`src/rtl/axi_lite_pkg.sv`:
```
// axi_lite_pkg: AXI4-Lite response codes and write/read FSM state encodings shared by the slave
package axi_lite_pkg;
   localparam logic [1:0] RESP_OKAY   = 2'b00;
   localparam logic [1:0] RESP_SLVERR = 2'b10;
   typedef enum logic [1:0] {W_IDLE, W_HAVE_ADDR, W_HAVE_DATA, W_RESP} w_state_t;
   typedef enum logic {R_IDLE, R_DATA} r_state_t;
endpackage

```
`src/rtl/axi_lite_regfile.sv`:
```
// axi_lite_regfile: NUM_REGS x DATA_WIDTH storage; ports: clk/rst, byte-strobed write port (we/waddr/wdata/wstrb), registered read port (re/raddr/rdata, 0 when out of range)
module axi_lite_regfile #(
   parameter int DATA_WIDTH = 8,
   parameter int ADDR_WIDTH = 7,
   parameter int NUM_REGS   = 96
)(
   input  logic                    clk,
   input  logic                    rst,
   input  logic                    we,
   input  logic [ADDR_WIDTH-1:0]   waddr,
   input  logic [DATA_WIDTH-1:0]   wdata,
   input  logic [DATA_WIDTH/8-1:0] wstrb,
   input  logic                    re,
   input  logic [ADDR_WIDTH-1:0]   raddr,
   output logic [DATA_WIDTH-1:0]   rdata
);
   logic [DATA_WIDTH-1:0] mem [NUM_REGS];
   always_ff @(posedge clk) begin
      if (rst) begin
         for (int i = 0; i < NUM_REGS; i++) mem[i] <= '0;
         rdata <= '0;
      end else begin
         if (we)
            for (int b = 0; b < DATA_WIDTH/8; b++)
               if (wstrb[b]) mem[waddr][8*b +: 8] <= wdata[8*b +: 8];
         if (re) rdata <= 32'(raddr) < NUM_REGS ? mem[raddr] : '0;
      end
   end
endmodule

```
`src/rtl/axi_lite_slave_regs.sv`:
```
// axi_lite_slave_regs: AXI4-Lite slave register bank; ports: ACLK/ARESET_N, AW/W/B write channels, AR/R read channels
module axi_lite_slave_regs
   import axi_lite_pkg::*;
#(
   parameter int DATA_WIDTH = 8,
   parameter int ADDR_WIDTH = 7,
   parameter int NUM_REGS   = 96
)(
   input  logic                    ACLK,
   input  logic                    ARESET_N,
   input  logic [ADDR_WIDTH-1:0]   S_AWADDR,
   input  logic                    S_AWVALID,
   output logic                    S_AWREADY,
   input  logic [DATA_WIDTH-1:0]   S_WDATA,
   input  logic [DATA_WIDTH/8-1:0] S_WSTRB,
   input  logic                    S_WVALID,
   output logic                    S_WREADY,
   output logic [1:0]              S_BRESP,
   output logic                    S_BVALID,
   input  logic                    S_BREADY,
   input  logic [ADDR_WIDTH-1:0]   S_ARADDR,
   input  logic                    S_ARVALID,
   output logic                    S_ARREADY,
   output logic [DATA_WIDTH-1:0]   S_RDATA,
   output logic [1:0]              S_RRESP,
   output logic                    S_RVALID,
   input  logic                    S_RREADY
);
   logic                    rst, aw_hs, w_hs, ar_hs, commit, wr_ok;
   logic [ADDR_WIDTH-1:0]   awaddr_q, wr_addr;
   logic [DATA_WIDTH-1:0]   wdata_q, wr_data;
   logic [DATA_WIDTH/8-1:0] wstrb_q, wr_strb;
   w_state_t                w_state, w_next;
   r_state_t                r_state, r_next;
   always_comb begin
      rst     = !ARESET_N;
      aw_hs   = S_AWVALID && S_AWREADY;
      w_hs    = S_WVALID && S_WREADY;
      ar_hs   = S_ARVALID && S_ARREADY;
      // commit when the last missing half arrives; a live handshake bypasses the latch
      commit  = (aw_hs || w_state == W_HAVE_ADDR) && (w_hs || w_state == W_HAVE_DATA);
      wr_addr = aw_hs ? S_AWADDR : awaddr_q;
      wr_data = w_hs ? S_WDATA : wdata_q;
      wr_strb = w_hs ? S_WSTRB : wstrb_q;
      wr_ok   = 32'(wr_addr) < NUM_REGS;
      w_next  = commit ? W_RESP :
                w_state == W_RESP ? (S_BREADY ? W_IDLE : W_RESP) :
                aw_hs ? W_HAVE_ADDR : w_hs ? W_HAVE_DATA : w_state;
      r_next  = r_state == R_IDLE ? (ar_hs ? R_DATA : R_IDLE) : (S_RREADY ? R_IDLE : R_DATA);
   end
   always_ff @(posedge ACLK) begin
      if (rst) begin
         w_state   <= W_IDLE;
         S_AWREADY <= 1'b0;
         S_WREADY  <= 1'b0;
         S_BVALID  <= 1'b0;
         S_BRESP   <= RESP_OKAY;
         awaddr_q  <= '0;
         wdata_q   <= '0;
         wstrb_q   <= '0;
      end else begin
         w_state   <= w_next;
         S_AWREADY <= w_next == W_IDLE || w_next == W_HAVE_DATA;
         S_WREADY  <= w_next == W_IDLE || w_next == W_HAVE_ADDR;
         S_BVALID  <= w_next == W_RESP;
         if (commit) S_BRESP <= wr_ok ? RESP_OKAY : RESP_SLVERR;
         if (aw_hs) awaddr_q <= S_AWADDR;
         if (w_hs) begin
            wdata_q <= S_WDATA;
            wstrb_q <= S_WSTRB;
         end
      end
   end
   always_ff @(posedge ACLK) begin
      if (rst) begin
         r_state   <= R_IDLE;
         S_ARREADY <= 1'b0;
         S_RVALID  <= 1'b0;
         S_RRESP   <= RESP_OKAY;
      end else begin
         r_state   <= r_next;
         S_ARREADY <= r_next == R_IDLE;
         S_RVALID  <= r_next == R_DATA;
         if (ar_hs) S_RRESP <= 32'(S_ARADDR) < NUM_REGS ? RESP_OKAY : RESP_SLVERR;
      end
   end
   axi_lite_regfile #(
      .DATA_WIDTH(DATA_WIDTH),
      .ADDR_WIDTH(ADDR_WIDTH),
      .NUM_REGS  (NUM_REGS)
   ) u_regfile (
      .clk  (ACLK),
      .rst  (rst),
      .we   (commit && wr_ok),
      .waddr(wr_addr),
      .wdata(wr_data),
      .wstrb(wr_strb),
      .re   (ar_hs),
      .raddr(S_ARADDR),
      .rdata(S_RDATA)
   );
endmodule

```
`config.mk`:
```
export PLATFORM = ihp-sg13g2
export DESIGN_NAME = axi_lite_slave_regs
export DESIGN_NICKNAME = d
export VERILOG_FILES = /design/src/rtl/axi_lite_pkg.sv /design/src/rtl/axi_lite_regfile.sv /design/src/rtl/axi_lite_slave_regs.sv
export SDC_FILE = /design/constraint.sdc
export NUM_CORES = 1
export LEC_CHECK = 0
export BUFFER_PORTS_ARGS = -buffer_cell sg13g2_buf_4
export CORE_ASPECT_RATIO = 1.2
export CORE_MARGIN = 20
export CORE_UTILIZATION = 55
export CTS_BUF_LIST = sg13g2_buf_4 sg13g2_buf_8 sg13g2_buf_16
export DETAILED_ROUTE_END_ITERATION = 16
export HOLD_SLACK_MARGIN = 0.02
export PLACE_DENSITY_LB_ADDON = 0.08
export SETUP_SLACK_MARGIN = 0.1
export SKIP_CTS_REPAIR_TIMING = 1
export SLEW_MARGIN = 10
export SYNTH_ARGS = -nofsm -noshare
export SYNTH_HDL_FRONTEND = slang
export SYNTH_SLANG_ARGS = --single-unit
export TNS_END_PERCENT = 50
```
`constraint.sdc`:
```
create_clock -name ACLK -period 2 [get_ports ACLK]
set_clock_uncertainty 0.2 [all_clocks]
set_input_delay 0.4 -clock ACLK [delete_from_list [all_inputs] [get_ports ACLK]]
set_output_delay 0.4 -clock ACLK [all_outputs]
set_load 0.05 [all_outputs]
```
==> results.sh, run 1 <==
export IMPL_min_period_ns=1.84
export IMPL_final_nets=4745
export IMPL_place_congestion=0.496
export IMPL_via_per_inst=5.87
export IMPL_cp_start_kind="input pin"
export IMPL_fmax_ghz=0.544
export IMPL_ys_types=34
export IMPL_grt_pass1_wl_um=234000
export IMPL_regToRegSetupSlack_ns=0.20
export IMPL_fin_util_pct=67.0
export IMPL_cap_violations=0
export IMPL_relSlewSlack_pct=82.9
export IMPL_timing_setup_tns_ns=0
export IMPL_powerDensity_nw_per_um2=406
export IMPL_clk_pin_slew_ns=0.02
export IMPL_ys_ff_latch=801
export IMPL_dpl_cell_area_um2=88100
export IMPL_required_ns=2.03
export IMPL_critPathLaunch="S_ARADDR[2]"
export IMPL_io_pins=47
export IMPL_cts_root_buf="buf_16"
export IMPL_syn_inst=3478
export IMPL_gr_total_overflow=0
export IMPL_hold_viol_final=0
export IMPL_placedCellCount=4582
export IMPL_diodes=0
export IMPL_pre_cts_ws_ns=-0.186
export IMPL_cpMostUsedCell="buf_4"
export IMPL_p_leak_nw=3620
export IMPL_timing_rr_end="u_regfile.mem[90][1]"
export IMPL_core_area_um2=141000
export IMPL_yosys_top_cells_area="dfrbpq_1, mux2_1, and2_1"
export IMPL_dr_pass1_iters=5
export IMPL_fillers=6242
export IMPL_synth_warnings=3
export IMPL_initial_core_util_pct=55.7
export IMPL_vias=27745
export IMPL_p_total_mw=38.2
export IMPL_cts_buffer_depth=3
export IMPL_slowest_delay_ns=0.29
export IMPL_ys_seq_area_share_pct=50.1
export IMPL_wl_metal4_um=3250
export IMPL_wirelength_metal2_um=83500
export IMPL_numPortBuffers=44
export IMPL_nWellTaps=0
export IMPL_drv_slew=0
export IMPL_worstPathMaxFanout=8
export IMPL_cts_htree_levels=4
export IMPL_rsz0062_at_grt="yes"
export IMPL_wirelength_um=158000
export IMPL_setup_worst_path_end_class="flop"
export IMPL_grt_antenna_before_repair=0
export IMPL_die_w_um=384
export IMPL_cp_arrival_ns=1.87
export IMPL_areaGrowthSynthToFinish_pct=20.3
export IMPL_period_share_pct=91.9
export IMPL_fin_cells=4726
export IMPL_crit_slowest_cell="mux4_1"
export IMPL_reg2reg_depth=10
export IMPL_yosys_most_used_dff="dfrbpq_1"
export IMPL_hp_class="in -> reg"
export IMPL_whs_path_depth=3
export IMPL_fin_area_um2=94200
export IMPL_worstSetupPathType="in -> reg"
export IMPL_ant_nets=0
export IMPL_rows=108
export IMPL_drive_above_1_share_pct=13.1
export IMPL_crit_chain="buf_4 -> buf_8 -> buf_2 -> mux2_1 -> mux4_1 -> buf_4 -> nor4_1 -> nor3_1 -> nand3_1 -> a21oi_1"
export IMPL_whs_ns=0.0876
export IMPL_dieHeight_um=453
export IMPL_wl_per_cell_um=33.5
export IMPL_syn_cell_area_um2=78300
export IMPL_first_global_vias=29768
export IMPL_worst_slew_pin_slew_ns=0.429
export IMPL_layout_setup_ws_ns=0.161
export IMPL_min_to="S_BVALID"
export IMPL_drv_fanout=1
export IMPL_cts_buffers_inserted=118
export IMPL_drc=0
export IMPL_worstHoldStart="S_BREADY"
export IMPL_dr_wl_metal3_um=71400
export IMPL_crit_reg2reg_launch="S_WREADY"
export IMPL_synth_top_cell_area_share_pct=50.1
export IMPL_grt_use_total_pct=11.8
export IMPL_yosys_area_top_type="dfrbpq_1"
export IMPL_die_area_um2=174000
export IMPL_setup_viol=0
export IMPL_failed_checks="max-fanout violations"
export IMPL_ir_drop_mv=8.31
export IMPL_grt_max_degree=17
export IMPL_numClockSinks=801
export IMPL_outcome="complete, but fails checks"
export IMPL_drt_initial_drc_count=1370
export IMPL_cts_tree="done"
export IMPL_clock_latency_ns=0.36
export IMPL_synth_avg_cell_area_um2=22.5
export IMPL_dp_hpwl_um=120000
-- kinds of logic (layout without fill, tap and decap cells) --
logic type / Yosys count / after routing / synth area share [%]
other cells: 2 / 803 / 0.0185
compound gates: 108 / 108 / 1.39
buf+inv: 415 / 862 / 6.60
mux: 1048 / 1048 / 28.9
flops: 801 / 801 / 50.1
simple gates: 1104 / 1104 / 12.9
-- per-layer routing --
layer / part of all wire [%] / global-route usage, %
Metal2: 53 / 28.6
Metal3: 45 / 19.3
Metal4: 2.1 / 0.278
Metal5: 0.025 / 0
-- Yosys cell counts (all sizes together), types with 7 or more instances --
cell	number
nand3	20
nor3	23
o21ai	38
mux2	866
nor2b	15
and3	14
buf	408
dfrbpq	801
nor4	10
inv	7
nor2	50
a221oi	7
nand2	139
a22oi	26
mux4	182
a21oi	31
and2	794
nand2b	21
-- cell usage in the layout (no fill, tap or decap), drive strengths merged, types with 8 or more instances in the layout --
cell type    count
a22oi           26
nor4            10
inv              8
mux4           182
tiehi          801
dfrbpq         801
nor2b           15
and2           794
o21ai           38
dlygate4sd3      9
nor2            50
nand3           20
nor3            23
a21oi           31
nand2b          21
and3            14
nand2          139
mux2           866
buf            845
-- worst max-delay path, delay by kind of cell --
kind | cells | cell delay [ns]
compound gates | 1 | 0.11
buf+inv | 4 | 0.58
simple gates | 3 | 0.35
mux | 2 | 0.42
-- worst max-delay path by stage --
| stage | to | slack [ns] |
|---|---|---|
| finish | u_regfile.rdata[4] | 0.16 |
| global placement | u_regfile.rdata[3] | -0.20 |
| floorplan | u_regfile.mem[36][2] | 0.17 |
| global route | u_regfile.mem[90][1] | 0.09 |
| detailed placement | u_regfile.rdata[1] | -0.19 |
| CTS | u_regfile.mem[83][7] | 0.19 |
-- sequential cells by signal, indices dropped and copies added, names as in the netlist --
signal and count:
u_regfile.mem 768, u_regfile.rdata 8, wdata_q 8, awaddr_q 7
w_state 2, S_ARREADY 1, S_AWREADY 1, S_BRESP 1
S_BVALID 1, S_RRESP 1, S_WREADY 1, r_state 1
wstrb_q 1
-- layout make-up --
class | count | area, um2 | share of cell area, %
Sequential cell | 801 | 39200 | 41.7
Multi-Input combinational cell | 2260 | 33800 | 35.9
Timing Repair Buffer | 724 | 9330 | 9.91
Clock buffer | 130 | 5900 | 6.26
Tie cell | 803 | 5830 | 6.19
Inverter | 7 | 38.1 | 0.0405
Clock inverter | 1 | 5.44 | 0.00578
-- report_power, final --
group          total (mW)  internal (mW)  switching (mW)
Combinational        2.12          0.919            1.20
Sequential           21.8           21.8          0.0231
Clock                14.3           9.42            4.88
Power figures use the tool's default switching activity.
==> run 2, diff against run 1 <==
==> constraint.sdc (replaced) <==
create_clock -name ACLK -period 2 [get_ports ACLK]
set_clock_uncertainty 0.2 [all_clocks]
set_input_delay 0.3 -clock ACLK [delete_from_list [all_inputs] [get_ports ACLK]]
set_output_delay 0.3 -clock ACLK [all_outputs]
set_load 0.05 [all_outputs]
==> run 2 against run 1 <==
  * The run still ends with max-fanout violations unresolved
  * Critical path depth down 1
  * Register-to-register slack worse by 0.09 ns
  * Routed wire length down 0.80%
  * First-iteration DRC count up 0.22%
  * Sequential power about the same
  * Highest routed layer unchanged
==> results.sh, run 2 (synthesized netlist as in run 1, its figures left out) <==
export IMPL_outcome="complete, but fails checks"
export IMPL_failed_checks="max-fanout violations"
export IMPL_grt_pass1_wl_um=230000
export IMPL_areaGrowthSynthToFinish_pct=19.0
export IMPL_placedCellCount=4503
export IMPL_drc=0
export IMPL_setup_viol=0
export IMPL_fin_util_pct=66.3
export IMPL_wl_per_cell_um=33.6
export IMPL_worstPathMaxFanout=8
export IMPL_nWellTaps=0
export IMPL_cts_tree="done"
export IMPL_cap_violations=0
export IMPL_fin_area_um2=93200
export IMPL_ant_nets=0
export IMPL_wirelength_um=157000
export IMPL_gr_total_overflow=0
export IMPL_cts_buffer_depth=3
export IMPL_core_area_um2=141000
export IMPL_largest_register_ffs=768
export IMPL_crit_reg2reg_launch="S_WREADY"
export IMPL_diodes=0
export IMPL_reg_top3="u_regfile.mem: 768 flops, u_regfile.rdata: 8 flops, wdata_q: 8 flops"
export IMPL_hp_class="in -> reg"
export IMPL_period_share_pct=94.6
export IMPL_first_global_vias=29310
export IMPL_grt_max_degree=17
export IMPL_die_w_um=384
export IMPL_cp_arrival_ns=1.93
export IMPL_io_pins=47
export IMPL_wl_metal4_um=3990
export IMPL_drv_fanout=1
export IMPL_drive_above_1_share_pct=12.0
export IMPL_timing_rr_end="u_regfile.mem[95][6]"
export IMPL_vias=27572
export IMPL_whs_path_depth=3
export IMPL_worstSetupPathType="reg -> reg"
export IMPL_p_total_mw=38.1
export IMPL_cts_buffers_inserted=118
export IMPL_clk_pin_slew_ns=0.02
export IMPL_fmax_ghz=0.529
export IMPL_numPortBuffers=44
export IMPL_drv_slew=0
export IMPL_drt_initial_drc_count=1373
export IMPL_wirelength_metal2_um=83100
export IMPL_ir_drop_mv=11.8
export IMPL_numClockSinks=801
export IMPL_rows=108
export IMPL_final_common_cell="mux2_1"
export IMPL_worst_slew_pin_slew_ns=0.402
export IMPL_timing_setup_tns_ns=0
export IMPL_cts_htree_levels=4
export IMPL_cts_root_buf="buf_16"
export IMPL_dp_hpwl_um=118000
export IMPL_pre_cts_ws_ns=-0.168
export IMPL_regToRegSetupSlack_ns=0.11
export IMPL_required_ns=2.03
export IMPL_min_to="wdata_q[6]"
export IMPL_layout_setup_ws_ns=0.109
export IMPL_top_register="u_regfile.mem"
export IMPL_initial_core_util_pct=55.7
export IMPL_setup_worst_path_end_class="flop"
export IMPL_clock_latency_ns=0.36
export IMPL_final_nets=4682
export IMPL_dpl_cell_area_um2=86500
export IMPL_worstHoldStart="S_WDATA[6]"
export IMPL_p_leak_nw=3640
export IMPL_reg2reg_depth=9
export IMPL_relSlewSlack_pct=84.0
export IMPL_hold_viol_final=0
export IMPL_cp_start_kind="flop"
export IMPL_dr_pass1_iters=5
export IMPL_dieHeight_um=453
export IMPL_via_per_inst=5.91
export IMPL_fillers=6395
export IMPL_whs_ns=0.0917
export IMPL_final_cell_mix="mux2_1, tiehi, dfrbpq_1"
export IMPL_die_area_um2=174000
export IMPL_rsz0062_at_grt="yes"
export IMPL_dr_wl_metal3_um=69700
export IMPL_place_congestion=0.501
export IMPL_grt_use_total_pct=11.6
export IMPL_min_period_ns=1.89
export IMPL_powerDensity_nw_per_um2=409
export IMPL_fin_cells=4663
export IMPL_grt_antenna_before_repair=1
run 2: where the power goes:
group / internal, mW / switching (mW)
clock: 9.42 / 4.87
sequential: 21.8 / 0.0226
combinational: 0.863 / 1.19
run 2: layout make-up:
type                    instances  area [um2]  area share, %
repair buffers                661        8280           8.89
flip-flops and latches        801       39200           42.1
clock inverters                 1        5.44        0.00584
inverters                       7        38.1         0.0409
clock buffers                 130        5900           6.33
multi-input cells            2260       33900           36.4
tie cells                     803        5830           6.26
run 2: worst max path at each step:
stage | from | slack, ns | end | cells past startpoint
after global placement | S_ARADDR[0] | -0.20 | u_regfile.rdata[6] | 8
final | S_WREADY | 0.11 | u_regfile.mem[95][6] | 9
after CTS | S_WREADY | 0.002 | u_regfile.mem[57][5] | 9
after detailed placement | S_ARADDR[0] | -0.17 | u_regfile.rdata[6] | 8
after floorplan | S_WREADY | 0.18 | u_regfile.mem[36][2] | 12
after global routing | S_WREADY | 0.04 | u_regfile.mem[94][5] | 9
run 2: worst max-delay path, stage by stage (launching register included):
cell	delay [ns]
dfrbpq_2	0.19
and2_2	0.13
nand3b_1	0.12
a221oi_1	0.23
buf_2	0.16
buf_1	0.09
and3_2	0.25
nand2_2	0.13
buf_8	0.13
mux2_1	0.13
run 2: layer usage:
metal	GRT usage, %	share of wire (%)	up-vias
Metal1	-	-	14392
Metal5	0.00777	0.087	-
Metal3	18.8	44	474
Metal2	28.3	53	12687
Metal4	0.194	2.5	19
==> run 3, diff against run 2 <==
--- a/config.mk
+++ b/config.mk
@@ -5,13 +5,16 @@
 export SDC_FILE = /design/constraint.sdc
 export NUM_CORES = 1
 export LEC_CHECK = 0
+export ABC_AREA = 1
 export BUFFER_PORTS_ARGS = -buffer_cell sg13g2_buf_4
+export CELL_PAD_IN_SITES_DETAIL_PLACEMENT = 2
+export CELL_PAD_IN_SITES_GLOBAL_PLACEMENT = 2
 export CORE_ASPECT_RATIO = 1.2
 export CORE_MARGIN = 20
-export CORE_UTILIZATION = 55
+export CORE_UTILIZATION = 41
 export CTS_BUF_LIST = sg13g2_buf_4 sg13g2_buf_8 sg13g2_buf_16
 export DETAILED_ROUTE_END_ITERATION = 16
-export HOLD_SLACK_MARGIN = 0.02
+export HOLD_SLACK_MARGIN = 0.12
 export PLACE_DENSITY_LB_ADDON = 0.08
 export SETUP_SLACK_MARGIN = 0.1
 export SKIP_CTS_REPAIR_TIMING = 1
==> run 3 against run 2 <==
  * The run still ends with max-fanout violations unresolved
  * Worst hold slack barely moved
  * Setup slack got worse by 0.090 ns
  * Core utilization fell by 14 points
  * Non-clock buffer count rose by 525
  * Critical path depth rose by 9
  * Cell count rose by 41%
  * Clock-buffer cell count did not move
  * Design area rose by 3.9%
  * Via count rose by 41%
==> results.sh, run 3 <==
export IMPL_gr_usage_metal3_pct=18.1
export IMPL_final_cell_mix="nand3_1, o21ai_1, tiehi"
export IMPL_period_share_pct=99.1
export IMPL_worstPathMaxFanout=6
export IMPL_outcome="complete, but fails checks"
export IMPL_ys_seq_area_share_pct=51.0
export IMPL_areaGrowthSynthToFinish_pct=25.8
export IMPL_dr_wl_metal3_um=89700
export IMPL_synth_compound_area_share_pct=12.6
export IMPL_powerDensity_nw_per_um2=428
export IMPL_final_common_cell="nand3_1"
export IMPL_wirelength_metal2_um=131000
export IMPL_dieHeight_um=515
export IMPL_syn_cell_area_um2=77000
export IMPL_drive_above_1_share_pct=13.6
export IMPL_wl_per_cell_um=34.4
export IMPL_synth_xor_area_share_pct=0
export IMPL_first_global_vias=40269
export IMPL_regArea_um2=39200
export IMPL_switching_power_mw=8.53
export IMPL_vias=38963
export IMPL_drc=0
export IMPL_cts_root_buf="buf_16"
export IMPL_die_w_um=436
export IMPL_gr_total_overflow=0
export IMPL_ir_drop_mv=21.6
export IMPL_placedCellCount=6266
export IMPL_combPwrFrac_pct=11.9
export IMPL_drt_initial_drc_count=2108
export IMPL_grt_max_degree=17
export IMPL_p_seq_share_pct=52.8
export IMPL_dr_pass1_iters=5
export IMPL_numPortBuffers=44
export IMPL_synth_avg_cell_area_um2=15.5
export IMPL_slowest_delay_ns=0.19
export IMPL_hold_viol_final=0
export IMPL_failed_checks="max-fanout violations"
export IMPL_ys_ff_latch=801
export IMPL_cts_buffers_inserted=118
export IMPL_worstSetupPathType="reg -> reg"
export IMPL_cpMostUsedCell="buf_1"
export IMPL_die_area_um2=224000
export IMPL_whs_ns=0.0919
export IMPL_crit_slowest_cell="dfrbpq_2"
export IMPL_io_pins=47
export IMPL_cp_start_kind="flop"
export IMPL_synth_warnings=3
export IMPL_numClockSinks=801
export IMPL_top_register="u_regfile.mem"
export IMPL_dp_hpwl_um=169000
export IMPL_yosys_most_used_dff="dfrbpq_1"
export IMPL_grt_use_total_pct=12.3
export IMPL_use_metal4_pct=0.204
export IMPL_reg_top3="u_regfile.mem: 768 flops, u_regfile.rdata: 8 flops, wdata_q: 8 flops"
export IMPL_fillers=11746
export IMPL_cts_tree="done"
export IMPL_cts_htree_levels=4
export IMPL_synth_top_cell_area_share_pct=51.0
export IMPL_largest_register_ffs=768
export IMPL_setup_worst_path_end_class="flop"
export IMPL_layout_setup_ws_ns=0.0190
export IMPL_muxShareOfSynthArea_pct=0
export IMPL_core_area_um2=185000
export IMPL_drv_slew=0
export IMPL_setup_viol=0
export IMPL_yosys_area_top_type="dfrbpq_1"
export IMPL_rows=124
export IMPL_p_leak_nw=5970
export IMPL_p_int_mw=32.9
export IMPL_hp_class="reg -> reg"
export IMPL_rsz0062_at_grt="yes"
export IMPL_path_delay_family="buffers and inverters"
export IMPL_cp_arrival_ns=2.02
export IMPL_cts_buffer_depth=3
export IMPL_yosys_top_cells_area="dfrbpq_1, nand3_1, o21ai_1"
export IMPL_fmax_ghz=0.505
export IMPL_swShare_pct=20.6
export IMPL_clock_latency_ns=0.37
export IMPL_wirelength_um=226000
export IMPL_nWellTaps=0
export IMPL_syn_inst=4968
export IMPL_yosysMostFrequentCell="nand3_1"
export IMPL_timing_setup_tns_ns=0
export IMPL_ys_types=29
export IMPL_wl_metal4_um=5380
export IMPL_final_nets=6584
export IMPL_path_buf_inv=15
export IMPL_synthTopCellsByCount="nand3_1, o21ai_1, dfrbpq_1"
export IMPL_place_congestion=0.502
export IMPL_clk_pin_slew_ns=0.03
export IMPL_relSlewSlack_pct=87.3
export IMPL_required_ns=2.04
export IMPL_top_usage_layer="Metal2"
export IMPL_min_period_ns=1.98
export IMPL_grt_antenna_before_repair=2
export IMPL_yosys_area_share_simple_pct=24.4
export IMPL_fin_cells=6566
export IMPL_multi_input_area_um2=28700
export IMPL_pwr_share_clk_pct=35.3
export IMPL_via_per_inst=5.93
export IMPL_initial_core_util_pct=41.6
export IMPL_grt_pass1_wl_um=318000
export IMPL_crit_chain="nand2_2 -> buf_4 -> o21ai_1 -> buf_1 -> buf_1 -> buf_1 -> buf_1 -> buf_1 -> buf_1 -> buf_1 -> buf_1 -> buf_1 -> buf_1 -> buf_1 -> buf_1 -> buf_1 -> buf_1 -> nor2_1"
export IMPL_drv_fanout=2
export IMPL_grt_use_metal2_pct=32.4
export IMPL_synth_comb_area_leader="simple AND/OR/NAND/NOR gates"
export IMPL_pre_cts_ws_ns=-0.512
export IMPL_ant_nets=0
export IMPL_worst_slew_pin_slew_ns=0.318
export IMPL_cap_violations=0
run 3: cell types whose count changed after synthesis, moves of 134 or more:
cell / delta
mux4_1: -182
mux2_1: -866
o21ai_1: +868
inv_1: +333
and2_1: -780
nand2_1: +675
nand3_1: +1061
nand2b_1: +134
run 3: stage by stage:
stage	utilization [%]	power [mW]	instance area [um2]
after CTS	50.7	41.2	93800
after detailed placement	47.5	26.7	87900
final	52.3	41.4	96800
after floorplan	-	24.0	82800
after global placement	47.5	26.6	87900
after global routing	52.3	42.4	96800
run 3: cell type report:
type                    count  area share [%]
tie cells                 803            6.02
inverters                 372            2.28
diodes                      1         0.00562
multi-input cells        3272            29.6
flip-flops and latches    801            40.5
repair buffers           1186            15.5
clock inverters             1         0.00562
clock buffers             130            6.09
run 3: logic make-up after synthesis:
logic type / count (synthesis)
other: 2
AND/OR/NAND/NOR: 2204
buffers and inverters: 893
flip-flops: 801
AO/OA/AOI/OAI: 1068
run 3: worst paths after layout:
path,from,endpoint,slack [ns],cells past startpoint
min reg2reg,u_regfile.mem[44][7],u_regfile.mem[44][7],0.09,2
min,u_regfile.mem[44][7],u_regfile.mem[44][7],0.09,2
max reg2reg,S_AWREADY,awaddr_q[0],0.02,18
max,S_AWREADY,awaddr_q[0],0.02,18
run 3: worst register-to-register path: stages (launching register included):
cell and delay [ns]:
dfrbpq_2 0.19, nand2_2 0.10, buf_4 0.12, o21ai_1 0.15, buf_1 0.11, buf_1 0.07
buf_1 0.08, buf_1 0.07, buf_1 0.06, buf_1 0.07, buf_1 0.09, buf_1 0.10
buf_1 0.08, buf_1 0.06, buf_1 0.07, buf_1 0.06, buf_1 0.06, buf_1 0.07
nor2_1 0.04
run 3: power groups by stage:
stage | Clock [mW] | Combinational [mW] | Sequential, mW
floorplan | 0 | 1.92 | 22.1
global placement | 0 | 4.59 | 22.0
detailed placement | 0 | 4.66 | 22.1
CTS | 14.6 | 4.68 | 21.9
global route | 15.2 | 5.35 | 21.9
finish | 14.6 | 4.94 | 21.9
run 3: routing by layer:
metal   vias to the layer above  part of all wire (%)
Metal1                    19615                     -
Metal2                    18701                    58
Metal3                      645                    40
Metal4                        2                   2.4
Metal5                        -               0.00044
